File: config.mk
export PLATFORM = asap7
export DESIGN_NAME = spi_slave_cu
export DESIGN_NICKNAME = d
export VERILOG_FILES = /design/src/rtl/spi_slave_cu.sv
export SDC_FILE = /design/constraint.sdc
export NUM_CORES = 1
export LEC_CHECK = 0
export ABC_AREA = 1
export BUFFER_PORTS_ARGS = -buffer_cell BUFx2_ASAP7_75t_R
export CAP_MARGIN = 0
export CORE_ASPECT_RATIO = 1.75
export CORE_MARGIN = 1
export CORE_UTILIZATION = 30
export CORNER = TC
export CTS_CLUSTER_DIAMETER = 50
export DETAILED_ROUTE_END_ITERATION = 7
export SYNTH_ARGS = -nofsm -noshare
export SYNTH_HDL_FRONTEND = slang
export SYNTH_SLANG_ARGS = --single-unit
export TNS_END_PERCENT = 5
File: constraint.sdc
# times in ps, capacitances in fF
create_clock -name Clk -period 280 [get_ports Clk]
set_input_delay 56 -clock Clk [delete_from_list [all_inputs] [get_ports Clk]]
set_output_delay 56 -clock Clk [all_outputs]
set_load 5 [all_outputs]
File: src/rtl/spi_slave_cu.sv
// SPI slave control unit: oversampled SCK/SS_n/MOSI, 8-bit full-duplex frames, CPOL/CPHA modes 0..3.
// Optional build macro SPI_SLAVE_LSB_FIRST_EN selects LSB-first bit order (default MSB first).
module spi_slave_cu #(
    parameter int SYNC_STAGES = 2,
    parameter int DATA_W      = 8
) (
    input  logic              Clk,
    input  logic              Rst_n,
    input  logic              CPol,
    input  logic              CPha,
    input  logic              SCK,
    input  logic              SS_n,
    input  logic              MOSI,
    output logic              MISO,
    output logic              MisoOe,
    input  logic [DATA_W-1:0] TxData,
    output logic              TxAck,
    output logic [DATA_W-1:0] RxData,
    output logic              RxValid,
    output logic              FrameErr,
    output logic              Busy
);

    localparam int CNT_W = $clog2(DATA_W) + 1;

    typedef enum logic [1:0] {
        IDLE,
        LOAD,
        SHIFT,
        BYTE_DONE
    } state_t;

    state_t r_state;
    state_t w_next;

    logic [SYNC_STAGES-1:0] r_sck_sync;
    logic [SYNC_STAGES-1:0] r_ssn_sync;
    logic [SYNC_STAGES-1:0] r_mosi_sync;
    logic                   r_sck_d;
    logic                   r_ssn_d;

    logic                   r_cpol;
    logic                   r_cpha;
    logic [CNT_W-1:0]       r_cnt;
    logic [DATA_W-1:0]      r_rx_sr;
    logic [DATA_W-1:0]      r_tx_sr;
    logic [DATA_W-1:0]      r_rx_data;
    logic                   r_miso;
    logic                   r_rx_valid;
    logic                   r_frame_err;

    logic                   w_sck;
    logic                   w_ssn;
    logic                   w_mosi;
    logic                   w_sck_rise;
    logic                   w_sck_fall;
    logic                   w_lead;
    logic                   w_trail;
    logic                   w_sample;
    logic                   w_shift_edge;
    logic                   w_ssn_fall;
    logic                   w_last;
    logic                   w_tx_first;
    logic                   w_tx_sr_first;
    logic [DATA_W-1:0]      w_tx_load;
    logic [DATA_W-1:0]      w_tx_adv;
    logic [DATA_W-1:0]      w_rx_next;

    always_ff @(posedge Clk or negedge Rst_n) begin
        if (!Rst_n) begin
            r_sck_sync  <= '0;
            r_ssn_sync  <= '1;
            r_mosi_sync <= '0;
            r_sck_d     <= 1'b0;
            r_ssn_d     <= 1'b1;
        end else begin
            r_sck_sync  <= {r_sck_sync[SYNC_STAGES-2:0], SCK};
            r_ssn_sync  <= {r_ssn_sync[SYNC_STAGES-2:0], SS_n};
            r_mosi_sync <= {r_mosi_sync[SYNC_STAGES-2:0], MOSI};
            r_sck_d     <= w_sck;
            r_ssn_d     <= w_ssn;
        end
    end

    assign w_sck  = r_sck_sync[SYNC_STAGES-1];
    assign w_ssn  = r_ssn_sync[SYNC_STAGES-1];
    assign w_mosi = r_mosi_sync[SYNC_STAGES-1];

    assign w_sck_rise = w_sck & ~r_sck_d;
    assign w_sck_fall = ~w_sck & r_sck_d;
    assign w_ssn_fall = ~w_ssn & r_ssn_d;
    assign w_lead     = r_cpol ? w_sck_fall : w_sck_rise;
    assign w_trail    = r_cpol ? w_sck_rise : w_sck_fall;
    assign w_sample   = r_cpha ? w_trail : w_lead;
    // CPha=0 with count 0 is the trailing edge after the previous byte's last sample: hold MISO
    assign w_shift_edge = r_cpha ? w_lead : (w_trail && (r_cnt != '0));
    assign w_last       = w_sample && (r_cnt == CNT_W'(DATA_W - 1));

`ifdef SPI_SLAVE_LSB_FIRST_EN
    assign w_tx_first    = TxData[0];
    assign w_tx_sr_first = r_tx_sr[0];
    assign w_tx_adv      = r_tx_sr >> 1;
    assign w_rx_next     = {w_mosi, r_rx_sr[DATA_W-1:1]};
    assign w_tx_load     = r_cpha ? TxData : (TxData >> 1);
`else
    assign w_tx_first    = TxData[DATA_W-1];
    assign w_tx_sr_first = r_tx_sr[DATA_W-1];
    assign w_tx_adv      = r_tx_sr << 1;
    assign w_rx_next     = {r_rx_sr[DATA_W-2:0], w_mosi};
    assign w_tx_load     = r_cpha ? TxData : (TxData << 1);
`endif

    always_ff @(posedge Clk or negedge Rst_n) begin
        if (!Rst_n) begin
            r_state <= IDLE;
        end else begin
            r_state <= w_next;
        end
    end

    always_comb begin
        w_next = r_state;
        case (r_state)
            IDLE: begin
                if (w_ssn_fall) begin
                    w_next = LOAD;
                end
            end
            LOAD: begin
                w_next = SHIFT;
            end
            SHIFT: begin
                // A deselect seen in the same cycle as a sample edge discards that bit
                if (w_ssn) begin
                    w_next = IDLE;
                end else if (w_last) begin
                    w_next = BYTE_DONE;
                end
            end
            BYTE_DONE: begin
                w_next = w_ssn ? IDLE : SHIFT;
            end
            default: begin
                w_next = IDLE;
            end
        endcase
    end

    always_ff @(posedge Clk or negedge Rst_n) begin
        if (!Rst_n) begin
            r_cpol      <= 1'b0;
            r_cpha      <= 1'b0;
            r_cnt       <= '0;
            r_rx_sr     <= '0;
            r_tx_sr     <= '0;
            r_rx_data   <= '0;
            r_miso      <= 1'b0;
            r_rx_valid  <= 1'b0;
            r_frame_err <= 1'b0;
        end else begin
            r_rx_valid  <= 1'b0;
            r_frame_err <= 1'b0;
            case (r_state)
                IDLE: begin
                    r_miso <= 1'b0;
                    r_cnt  <= '0;
                    if (w_ssn_fall) begin
                        r_cpol <= CPol;
                        r_cpha <= CPha;
                    end
                end
                LOAD: begin
                    r_cnt   <= '0;
                    r_tx_sr <= w_tx_load;
                    if (!r_cpha) begin
                        r_miso <= w_tx_first;
                    end
                end
                SHIFT: begin
                    if (w_ssn) begin
                        r_miso      <= 1'b0;
                        r_frame_err <= (r_cnt != '0);
                    end else begin
                        if (w_sample) begin
                            r_rx_sr <= w_rx_next;
                            r_cnt   <= r_cnt + CNT_W'(1);
                        end
                        if (w_shift_edge) begin
                            r_miso  <= w_tx_sr_first;
                            r_tx_sr <= w_tx_adv;
                        end
                    end
                end
                BYTE_DONE: begin
                    r_rx_data  <= r_rx_sr;
                    r_rx_valid <= 1'b1;
                    r_cnt      <= '0;
                    if (w_ssn) begin
                        r_miso <= 1'b0;
                    end else begin
                        r_tx_sr <= w_tx_load;
                        if (!r_cpha) begin
                            r_miso <= w_tx_first;
                        end
                    end
                end
                default: begin
                    r_cnt <= '0;
                end
            endcase
        end
    end

    always_comb begin
        MisoOe   = (r_state != IDLE);
        Busy     = (r_state != IDLE);
        TxAck    = (r_state == LOAD) || ((r_state == BYTE_DONE) && !w_ssn);
        MISO     = r_miso;
        RxData   = r_rx_data;
        RxValid  = r_rx_valid;
        FrameErr = r_frame_err;
    end

endmodule

==> After elaboration in Yosys (flattened, before gate mapping) <==
Cells that the tools add are included.
W data, S select, Z words.
{ "word_totals": {"out_inout_bits": 14, "input_bits": 15, "elab_cells": 73, "register_bits": 43} }
{ "op_classes": {"reduce_logical": 15, "muxes": 25, "n_eq_ne": 11, "addsub": 1, "bitwise": 6} }
{ "ops": {"columns": ["cell", "n"], "rows": [
  ["$mux W8", 4],
  ["$pmux W8 S3", 1],
  ["$mux W1", 11],
  ["$ne A2 B2 Y1 const B", 5],
  ["$mux W2", 4],
  ["$mux W4", 2],
  ["$pmux W2 S4", 1],
  ["$pmux W4 S2", 1],
  ["$ne A3 B3 Y1 const B", 2],
  ["$reduce_and A2 Y1", 3],
  ["$add A4 B1 Y4 const B", 1],
  ["$eq A2 B2 Y1 const B", 2],
  ["$eq A4 B3 Y1 const B", 1],
  ["$pmux W1 S4", 1],
  ["$reduce_and A4 Y1", 1],
  ["$reduce_bool A4 Y1", 1],
  ["$and A1 B1 Y1", 3],
  ["$logic_and A1 B1 Y1", 3],
  ["$not A1 Y1", 3],
  ["$reduce_and A3 Y1", 1],
  ["$reduce_bool A3 Y1", 1],
  ["$reduce_or A3 Y1", 1],
  ["$eq A2 B1 Y1 const B", 1],
  ["$logic_not A2 Y1", 1],
  ["3 further kinds", 3]
]} }

==> Logic depth before layout (Yosys ltp) <==
Gate-level depths: netlist of the first run.
{ "depth": {"depth_word": 8, "mapped_depth": 10, "depth_no_buf": 8} }

==> Worst setup path after synthesis of the first run <==
Ideal clock, no wire load.
{ "synth_timing": {"path_type": "register -> register", "startpoint": "register r_sck_d", "endpoint": "register r_rx_sr[6]", "setup_ps": 28.6, "t_required_ps": 251.4, "stages_incl_launch_ff": 11, "path_buffers": 2, "period_less_slack_ps": 263.7, "arrival_time_ps": 235.1, "setup_slack_ps": 16.3, "cell_sequence": "DFFASRHQNx1 -> BUFx12f -> INVx3 -> AOI21x1 -> NOR2x2 -> NAND2x2 -> NAND2x2 -> NAND2x2 -> BUFx12f -> NAND2x2 -> OAI21x1"} }
{ "synth_between": {"elab_chain_cells": 5, "elab_cells_between_ends": 7, "cone_classes": "mux (3); bitwise (3); reduce/logical (1)"} }
{ "synth_rtl": {"columns": ["item", "line_no", "source"], "rows": [
  ["from (decl)", "39", "logic r_sck_d;"],
  ["from (signal assigned)", "80", "r_sck_d <= w_sck;"],
  ["$not A1 Y1", "89", "assign w_sck_rise = w_sck & ~r_sck_d;"],
  ["$and A1 B1 Y1", "89", null],
  ["$mux W1, on equally long branches", "92, 93", null],
  ["$mux W1 (*)", "94", "assign w_sample = r_cpha ? w_trail : w_lead;"],
  ["$reduce_and A3 Y1 (no source line) (*)", null, null],
  ["to (signal assigned)", "185", "r_rx_sr <= w_rx_next;"],
  ["to (decl)", "45", "logic [DATA_W-1:0] r_rx_sr;"]
]} }
Every way passes the cells marked *; elsewhere a longest branch is shown, timed or not.
A chain may end at the register's enable or synchronous reset.

==> Final worst setup path of the first run <==
{ "layout_timing": {"startpoint": "register r_state[0]", "endpoint": "output port TxAck"} }
{ "layout_between": {"elab_chain_cells": 3, "elab_cells_between_ends": 4, "cone_classes": "eq/ne (2); reduce/logical (2)"} }
{ "layout_rtl": {"columns": ["item", "line_no", "source"], "rows": [
  ["from (decl)", "33", "state_t r_state;"],
  ["from (signal assigned)", "117", "r_state <= w_next;"],
  ["$eq A2 B2 Y1", "217", "TxAck = (r_state == LOAD) || ((r_state == BYTE_DONE) && !w_ssn);"],
  ["$logic_and A1 B1 Y1", "217", null],
  ["$logic_or A1 B1 Y1 (*)", "217", null],
  ["to (decl)", "17", "output logic TxAck,"]
]} }
Marked as above.

==> reports/qor.yml, run 1 <==
final_layout:
  antenna_cells: 0
  multi_input_area_um2: 16.3
  area_delta_synth_final_pct: 25.1
  post-route-cell-area_um2: 45.5
  fillCellCount: 624
  final_layout_size_suffix_gt1_frac: 0.270
  seqCellArea_um2: 16.3
  final_nets: 362
global_route:
  grt.total_usage: 0.0479
  grt_pass1_vias: 2326
  gr-total-overflow: 0
  gr-usage-m2: 0.0977
  grt_max_degree: 22
  grt.busiest_layer: "M3"
  grt_first_pass_wirelength_um: 1090
  use_m3: 0.104
  use_m4: 0.0142
sta:
  hold_viol: 0
  setup_viol: 0
  worst_slew_pin_slew_ps: 104
  relSlewSlack: 0.675
  hold-worst-slack_ps: 8.43
  timing.fmax_mhz: 3660
  finClkSkew_ps: 3.81
  rsz0062_at_grt: "true"
  period_share: 0.975
  period_needed_ps: 273
  drv_slew: 0
detailed_routing:
  wl_m2_um: 238
  first_iter_violations: 51
  wl_m3_um: 344
  wl_per_cell_um: 1.39
  vias: 2378
  totalWireLength_um: 633
  wl_m4_um: 31
  postRouteAntennaNets: 0
  viasPerCell: 5.24
  drc: 0
  firstDrtPassIters: 3
setup_path:
  reg2reg_depth: 8
  end_kind: "output pin"
  path_class: "flip-flop to output pin"
  arrival_ps: 217
  crit_fanout: 3
  start_kind: "flip-flop"
  cp.required_ps: 224
clock_tree:
  clk_pin_slew_worst_paths_ps: 27
  clockRootBuffer: "BUFx4"
  cts_max_path_buffers: 2
  clk_latency_ps: 58
  htree_levels: 2
  cts_tree: "built"
  cts.sinks: 43
  numCtsBuffers: 5
yosys:
  yosys.area.top_type: "DFFASRHQNx1"
  yosysTopAreaCellShare: 0.448
  ys.warnings.count: 1
  synth_common_cells: "DFFASRHQNx1, INVx1, AO21x1, OAI21x1, NAND2x1"
  yosysMostFrequentCell: "DFFASRHQNx1"
  synth-seq-area-share: 0.448
  async_flop_share: 1.00
  synth_flop_cell: "DFFASRHQNx1"
  yosys-top-cells-area: "DFFASRHQNx1, OAI21x1, AO21x1, NAND3x1, INVx1"
  avgSynthCellArea_um2: 0.144
  synth_cell_types: 30
  netlist_instances: 253
  netlist_area_um2: 36.4
  ys_ff_latch: 43
place:
  place_area_um2: 43.2
  io_buffers: 28
  place_hpwl_um: 486
  gp_congestion: 0.514
floorplan:
  coreArea_um2: 118
  io_pins: 29
  die_height_um: 16.6
  initial_utilization: 0.308
  die-area_um2: 171
  fp.dieW_um: 10.3
  fp-row-count: 53
power:
  power.switching_uw: 449
  p_clk_frac: 0.121
  ir_worst_vdd_mv: 3.56
  leakage_nw: 29.9
  p_sw_frac: 0.474
  power_density_nw_per_um2: 20800
  power_uw: 948
  seqPwrFrac: 0.273
  intPower_uw: 499
  combPwrFrac: 0.606
job:
  drv_cap: 0
hold_path:
  hp-class: "primary input to async pin"
status:
  status: "finished clean"
[metrics by stage]
stage / util / TNS, ps / worst slack (ps) / instances
after detailed placement: 0.366 / 0 / 0.923 / 432
after global routing: 0.385 / -5.43 / -2.34 / 454
final: 0.385 / 0 / 6.98 / 454
after CTS: 0.379 / 0 / 1.15 / 447
after floorplan: - / 0 / 16.3 / 295
after global placement: 0.366 / 0 / 3.74 / 432
[cell usage in the layout (no fill, tap or decap), drive strengths merged]
cell	n
AND2	9
NAND2	25
BUF	63
DFFASRHQN	43
AND3	10
TIEHI	43
AOI22	1
AO21	28
OR3	2
NAND3	14
OAI21	28
AOI21	10
INV	48
NOR2	17
OR4	1
OA211	1
XOR2	1
NOR3	1
OA21	3
[what timing repair did]
item / CTS / global route
gates cloned: 0 / 0
setup endpoints to repair: 2 / 15
endpoints found under the hold margin: 3 / 0
hold buffers: 3 / 0
pin swaps: 0 / 4
setup buffers: 4 / 7
gates resized for setup: 5 / 4
[logic make-up (layout without fill, tap and decap cells)]
kind of cell / count (synthesis) / count (layout) / share of synthesized area
other cells: 1 / 43 / 0.00120
flops: 43 / 43 / 0.448
xor+xnor: 1 / 1 / 0.00441
compound gates: 71 / 71 / 0.205
simple gates: 79 / 79 / 0.237
buf+inv: 58 / 111 / 0.105
[critical path, stage by stage, from the launching register on]
cell         delay (ps)
DFFASRHQNx1          68
INVx1                18
BUFx3                23
OA21x2               27
BUFx6f               21
[registers in the layout, indices dropped and copies added (netlist names)]
name	cells
RxData	8
FrameErr	1
r_mosi_sync	2
MISO	1
r_tx_sr	8
r_sck_d	1
r_cpol	1
r_cnt	4
r_cpha	1
RxValid	1
r_rx_sr	8
r_state	2
r_ssn_sync	2
r_sck_sync	2
r_ssn_d	1
[area by class of cell]
| class | count | share of cell area |
|---|---|---|
| multi-input cells | 151 | 0.357 |
| inverters | 46 | 0.0493 |
| tie cells | 43 | 0.0413 |
| flip-flops and latches | 43 | 0.358 |
| repair buffers | 57 | 0.107 |
| well taps | 106 | 0.0679 |
| clock inverters | 2 | 0.00384 |
| clock buffers | 6 | 0.0157 |
[worst paths after layout]
| kind | from | endpoint | slack (ps) |
|---|---|---|---|
| max reg2reg | r_sck_d$_DFF_PN0_ | r_rx_sr[3]$_DFFE_PN0P_ | 9 |
| max in group asynchronous | Rst_n | RxData[1]$_DFFE_PN0P_ | 192 |
| min | Rst_n | r_cpha$_DFFE_PN0P_ | 8 |
| min reg2reg | r_ssn_sync[0]$_DFF_PN1_ | r_ssn_sync[1]$_DFF_PN1_ | 45 |
| max | r_state[0]$_DFFE_PN0P_ | TxAck | 7 |
| min in group Clk | MOSI | r_mosi_sync[0]$_DFF_PN0_ | 13 |
[power by group through the flow]
stage | Combinational, mW | Clock [mW] | Sequential (mW)
after floorplan | 0.464 | 0 | 0.262
after global placement | 0.536 | 0 | 0.268
after detailed placement | 0.538 | 0 | 0.269
after CTS | 0.558 | 0.118 | 0.263
after global routing | 0.604 | 0.123 | 0.263
final | 0.574 | 0.115 | 0.259
[routing by layer]
metal,vias to the layer above,share of wire
M7,-,0
M6,0,0
M5,0,0.028
M4,15,0.049
M3,70,0.54
M2,1348,0.38
M1,945,-
No activity file was read; power rests on OpenSTA's default activity.
==> inputs of run 2 (changes only) <==
--- a/config.mk
+++ b/config.mk
@@ -5,9 +5,8 @@
 export SDC_FILE = /design/constraint.sdc
 export NUM_CORES = 1
 export LEC_CHECK = 0
-export ABC_AREA = 1
 export BUFFER_PORTS_ARGS = -buffer_cell BUFx2_ASAP7_75t_R
-export CAP_MARGIN = 0
+export CAP_MARGIN = 25
 export CORE_ASPECT_RATIO = 1.75
 export CORE_MARGIN = 1
 export CORE_UTILIZATION = 30
==> reports/qor.yml, run 2 <==
status:
  status: "finished clean"
setup_path:
  cpMaxStageDelayCell: "DFFASRHQNx1"
  end_kind: "output pin"
  start_kind: "flip-flop"
  crit_fanout: 6
  cp_cell_sequence: "BUFx3 > OA21x2 > BUFx6f"
  cp.required_ps: 224
  startpoint: "r_ssn_sync[1]$_DFF_PN1_"
  arrival_ps: 216
  r2r-start: "r_cnt[1]$_DFFE_PN0P_"
  path_class: "flip-flop to output pin"
  max_stage_delay_ps: 71
clock_tree:
  clk_pin_slew_worst_paths_ps: 27
  cts.sinks: 43
  cts_tree: "built"
  cts_max_path_buffers: 2
  clockRootBuffer: "BUFx4"
  numCtsBuffers: 5
  htree_levels: 2
  clk_latency_ps: 58
power:
  leakage_nw: 26.1
  power_density_nw_per_um2: 16100
  ir_worst_vdd_mv: 3.21
  p_clk_frac: 0.164
  combPwrFrac: 0.382
  power.switching_uw: 239
  p_sw_frac: 0.373
  seqPwrFrac: 0.454
  intPower_uw: 401
floorplan:
  initial_utilization: 0.307
  die_height_um: 15.4
  coreArea_um2: 101
  io_pins: 29
  fp.dieW_um: 9.68
  die-area_um2: 149
  fp-row-count: 49
global_route:
  grt_first_pass_wirelength_um: 909
  grt.total_usage: 0.0481
  grt_pass1_vias: 1924
  gr-total-overflow: 0
  grt_max_degree: 26
final_layout:
  mostFrequentLayoutCells: "DFFASRHQNx1, TIEHIx1, BUFx2, INVx1, OA21x2"
  fillCellCount: 547
  area_delta_synth_final_pct: 28.6
  final_nets: 304
  final_layout_size_suffix_gt1_frac: 0.376
  antenna_cells: 0
place:
  gp_congestion: 0.497
  dp_slack_ps: 3.46
  io_buffers: 28
  place_hpwl_um: 407
detailed_routing:
  vias: 1987
  first_iter_violations: 41
  firstDrtPassIters: 3
  wl_per_cell_um: 1.36
  postRouteAntennaNets: 0
  viasPerCell: 5.12
  drc: 0
  totalWireLength_um: 529
yosys:
  avgSynthCellArea_um2: 0.154
  yosys-top-cells-area: "DFFASRHQNx1, OA21x2, AOI21x1, NAND2x1, AND2x2"
  yosysMostFrequentCell: "DFFASRHQNx1"
  synth_common_cells: "DFFASRHQNx1, INVx1, OA21x2, NAND2x1, AND2x2"
  ys.warnings.count: 1
  synth-seq-area-share: 0.527
  yosysTopAreaCellShare: 0.527
  yosys.area.top_type: "DFFASRHQNx1"
  synth_flop_cell: "DFFASRHQNx1"
  ys_ff_latch: 43
  async_flop_share: 1.00
  synth_cell_types: 28
  netlist_area_um2: 30.9
  netlist_instances: 201
sta:
  period_needed_ps: 272
  setup_viol: 0
  drv_slew: 0
  worst_slew_pin_slew_ps: 93.9
  hold-worst-slack_ps: 3.67
  finClkSkew_ps: 3.42
  rsz0062_at_grt: "true"
  timing.fmax_mhz: 3670
  hold_viol: 0
  relSlewSlack: 0.707
  period_share: 0.973
  setup_ws_ps: 7.63
job:
  drv_cap: 0
hold_path:
  hp-class: "primary input to async pin"
[run 2: cell count changes after synthesis, moves of 12 or more]
cell	change
OAI21x1	-19
AO21x1	-24
NOR2x1	-12
INVx1	-13
OA21x2	+17
NAND3x1	-12
[run 2: worst max-delay path: cells and delay by family, from the launching register on]
kind / cells / cell delay (ps)
buf+inv: 2 / 54
flops: 1 / 71
compound gates: 1 / 32
[run 2: timing repair]
item / CTS / global route
endpoints found under the setup margin: 2 / 10
setup buffers: 4 / 2
gates cloned: 0 / 0
hold endpoints to repair: 3 / 0
resized for setup: 1 / 3
pin swaps: 0 / 1
hold buffers: 3 / 0
[run 2: cells by family (layout without fill, tap and decap cells)]
logic type | after synthesis | in the layout | synth area share
AOI/OAI and AO/OA | 58 | 58 | 0.208
and+or+nand+nor | 55 | 55 | 0.175
DFF | 43 | 43 | 0.527
buffers and inverters | 40 | 87 | 0.0679
xor gates and xnor gates | 4 | 4 | 0.0207
other | 1 | 43 | 0.00141
[run 2: path summary, 6_finish.rpt]
| kind | slack (ps) | end | cells after the start |
|---|---|---|---|
| setup / recovery | 8 | TxAck | 3 |
| hold / removal | 4 | r_tx_sr[1]$_DFFE_PN0P_ | 1 |
| setup reg to reg | 10 | r_tx_sr[4]$_DFFE_PN0P_ | 6 |
| hold reg to reg | 46 | r_ssn_sync[1]$_DFF_PN1_ | 1 |
| max in group asynchronous | 199 | r_state[0]$_DFFE_PN0P_ | 2 |
| min in group Clk | 12 | r_ssn_sync[0]$_DFF_PN1_ | 2 |
[run 2: final cells by class]
cell class	instances	area, um^2	area share
Sequential cell	43	16.3	0.410
Timing Repair Buffer	49	4.08	0.103
Multi-Input combinational cell	117	12.5	0.315
Tap cell	98	2.86	0.0718
Clock inverter	3	0.292	0.00733
Clock buffer	5	0.510	0.0128
Inverter	30	1.34	0.0337
Tie cell	43	1.88	0.0473
[run 2: power groups by stage]
stage / Clock (mW) / Sequential [mW] / Combinational (mW)
2_1_floorplan: 0 / 0.291 / 0.189
3_3_place_gp: 0 / 0.298 / 0.232
3_5_place_dp: 0 / 0.299 / 0.234
4_1_cts: 0.108 / 0.291 / 0.243
5_1_grt: 0.113 / 0.294 / 0.258
6_report: 0.105 / 0.290 / 0.244
[run 2: layer usage]
| metal | GRT usage | vias to the layer above | wire length [um] |
|---|---|---|---|
| M2 | 0.0962 | 1110 | 183 |
| M5 | 0.0190 | 0 | 17 |
| M7 | 0 | - | 0 |
| M6 | 0 | 0 | 0 |
| M3 | 0.101 | 66 | 288 |
| M1 | - | 796 | - |
| M4 | 0.0179 | 15 | 40 |
[run 2: per-stage QoR]
stage | area, um^2 | TNS (ps) | total power [mW] | util | cells
finish | 39.8 | 0 | 0.640 | 0.395 | 388
detailed placement | 38.1 | 0 | 0.533 | 0.378 | 371
floorplan | 32.8 | 0 | 0.481 | - | 243
global route | 39.8 | -1.32 | 0.665 | 0.395 | 388
CTS | 39.5 | 0 | 0.643 | 0.392 | 386
global placement | 38.1 | 0 | 0.530 | 0.378 | 371
==> inputs of run 3 (changes only) <==
==> constraint.sdc (replaced) <==
# times in ps, capacitances in fF
create_clock -name Clk -period 280 [get_ports Clk]
set_input_delay 56 -clock Clk [delete_from_list [all_inputs] [get_ports Clk]]
set_output_delay 56 -clock Clk [all_outputs]
set_load 1 [all_outputs]
==> reports/qor.yml, run 3 (synthesis gave the netlist of run 2 again) <==
clock_tree:
  htree_levels: 2
  clockRootBuffer: "BUFx4"
  clk_pin_slew_worst_paths_ps: 27
  cts.sinks: 43
  numCtsBuffers: 5
  cts_max_path_buffers: 2
  cts_tree: "built"
  clk_latency_ps: 58
setup_path:
  arrival_ps: 315
  start_kind: "flip-flop"
  cp.required_ps: 322
  reg2reg_to: "r_cnt[3]$_DFFE_PN0P_"
  r2r-start: "r_cpha$_DFFE_PN0P_"
  crit_fanout: 6
  ff2ff_setup_slack_ps: 7
  reg2reg_depth: 6
  path_class: "flip-flop to flip-flop"
  end_kind: "flip-flop"
detailed_routing:
  first_iter_violations: 37
  viasPerCell: 5.20
  drc: 0
  wl_m3_um: 286
  postRouteAntennaNets: 0
  totalWireLength_um: 526
  vias: 2002
  wl_m4_um: 39
  firstDrtPassIters: 3
  wl_m2_um: 182
  wl_per_cell_um: 1.37
global_route:
  grt_pass1_vias: 1909
  gr-usage-m2: 0.0949
  use_m4: 0.0179
  gr-total-overflow: 0
  grt_max_degree: 26
  use_m3: 0.100
  grt_first_pass_wirelength_um: 900
  grt.busiest_layer: "M3"
  grt.total_usage: 0.0477
sta:
  timing.fmax_mhz: 3660
  period_share: 0.975
  rsz0062_at_grt: "false"
  period_needed_ps: 273
  fin_tns_setup_ps: 0
  relSlewSlack: 0.707
  worst_slew_pin_slew_ps: 93.8
  finClkSkew_ps: 3.59
  hold_viol: 0
  setup_viol: 0
  drv_slew: 0
final_layout:
  fillCellCount: 536
  fin_cells: 385
  mostFrequentLayoutCells: "DFFASRHQNx1, TIEHIx1, BUFx2, INVx1, OA21x2"
  final_nets: 301
  area_delta_synth_final_pct: 27.6
  antenna_cells: 0
  final_layout_size_suffix_gt1_frac: 0.376
place:
  place_hpwl_um: 407
  io_buffers: 28
  dp.cells: 371
  gp_congestion: 0.497
power:
  intPower_uw: 396
  power_density_nw_per_um2: 15200
  seqPwrFrac: 0.483
  p_clk_frac: 0.175
  leakage_nw: 25.6
  ir_worst_vdd_mv: 3.04
  p_sw_frac: 0.342
  power.switching_uw: 206
  power_uw: 601
  combPwrFrac: 0.343
job:
  drv_cap: 0
floorplan:
  fp.dieW_um: 9.68
  initial_utilization: 0.307
  die_height_um: 15.4
  coreArea_um2: 101
  fp-row-count: 49
  die-area_um2: 149
  io_pins: 29
status:
  status: "finished clean"
hold_path:
  hp-class: "primary input to async pin"
run 3: cell types whose count changed in the layout (fill, tap and decap cells not counted):
cell    previous run  this run
AND4x1             3         1
AND4x2             1         3
BUFx2             30        31
BUFx6f             4         3
BUFx3             15        12
run 3: repair_timing:
item                                    4_1_cts  5_1_grt
endpoints found under the setup margin        2        9
pin swaps                                     0        2
setup buffers                                 2        1
hold buffers                                  3        0
hold endpoints to repair                      3        0
resized for setup                             1        2
run 3: metal layers:
layer,vias up,share of wire
M1,790,-
M2,1131,0.35
M3,66,0.54
M4,15,0.074
M5,0,0.032
M6,0,0
M7,-,0
run 3: critical path, stage by stage (launching register included):
cell and delay (ps):
DFFASRHQNx1 76, BUFx6f 29, XNOR2x2 29, AND4x2 46
OA211x2 34, XNOR2x2 23, AND2x2 19
run 3: how the worst max path moves through the flow:
stage / cells past startpoint / endpoint / startpoint / slack (ps)
floorplan: 6 / r_tx_sr[0]$_DFFE_PN0P_ / r_cpha$_DFFE_PN0P_ / 9
global placement: 5 / r_cnt[3]$_DFFE_PN0P_ / r_cpha$_DFFE_PN0P_ / 7
detailed placement: 5 / r_cnt[3]$_DFFE_PN0P_ / r_cpha$_DFFE_PN0P_ / 3
CTS: 5 / r_cnt[3]$_DFFE_PN0P_ / r_cpha$_DFFE_PN0P_ / 5
global route: 3 / TxAck / r_ssn_sync[1]$_DFF_PN1_ / 0.3
finish: 6 / r_cnt[3]$_DFFE_PN0P_ / r_cpha$_DFFE_PN0P_ / 7
run 3: cell type report:
cell class                 count  area, um^2  share of cell area
clock buffer                   5       0.510              0.0129
clock inverter                 3       0.292             0.00739
inverter                      30        1.34              0.0340
multi-input combinational    117        12.5               0.318
sequential                    43        16.3               0.413
tap                           98        2.86              0.0724
tie                           43        1.88              0.0477
timing repair buffer          46        3.75              0.0949
run 3: power groups by stage:
| stage | sequential, mW | combinational (mW) | clock [mW] |
|---|---|---|---|
| 2_1_floorplan | 0.291 | 0.157 | 0 |
| 3_3_place_gp | 0.298 | 0.199 | 0 |
| 3_5_place_dp | 0.299 | 0.200 | 0 |
| 4_1_cts | 0.292 | 0.204 | 0.108 |
| 5_1_grt | 0.294 | 0.220 | 0.113 |
| 6_report | 0.290 | 0.206 | 0.105 |
run 3: per-stage QoR:
| step | worst slack [ps] | area [um^2] | hold slack (ps) | utilization |
|---|---|---|---|---|
| 6_report | 6.97 | 39.5 | 3.80 | 0.392 |
| 5_1_grt | 0.282 | 39.5 | 2.53 | 0.392 |
| 4_1_cts | 5.03 | 39.3 | 4.80 | 0.390 |
| 3_5_place_dp | 3.46 | 38.1 | 47.5 | 0.378 |
| 3_3_place_gp | 6.70 | 38.1 | 46.7 | 0.378 |
| 2_1_floorplan | 8.97 | 32.8 | 29.3 | - |
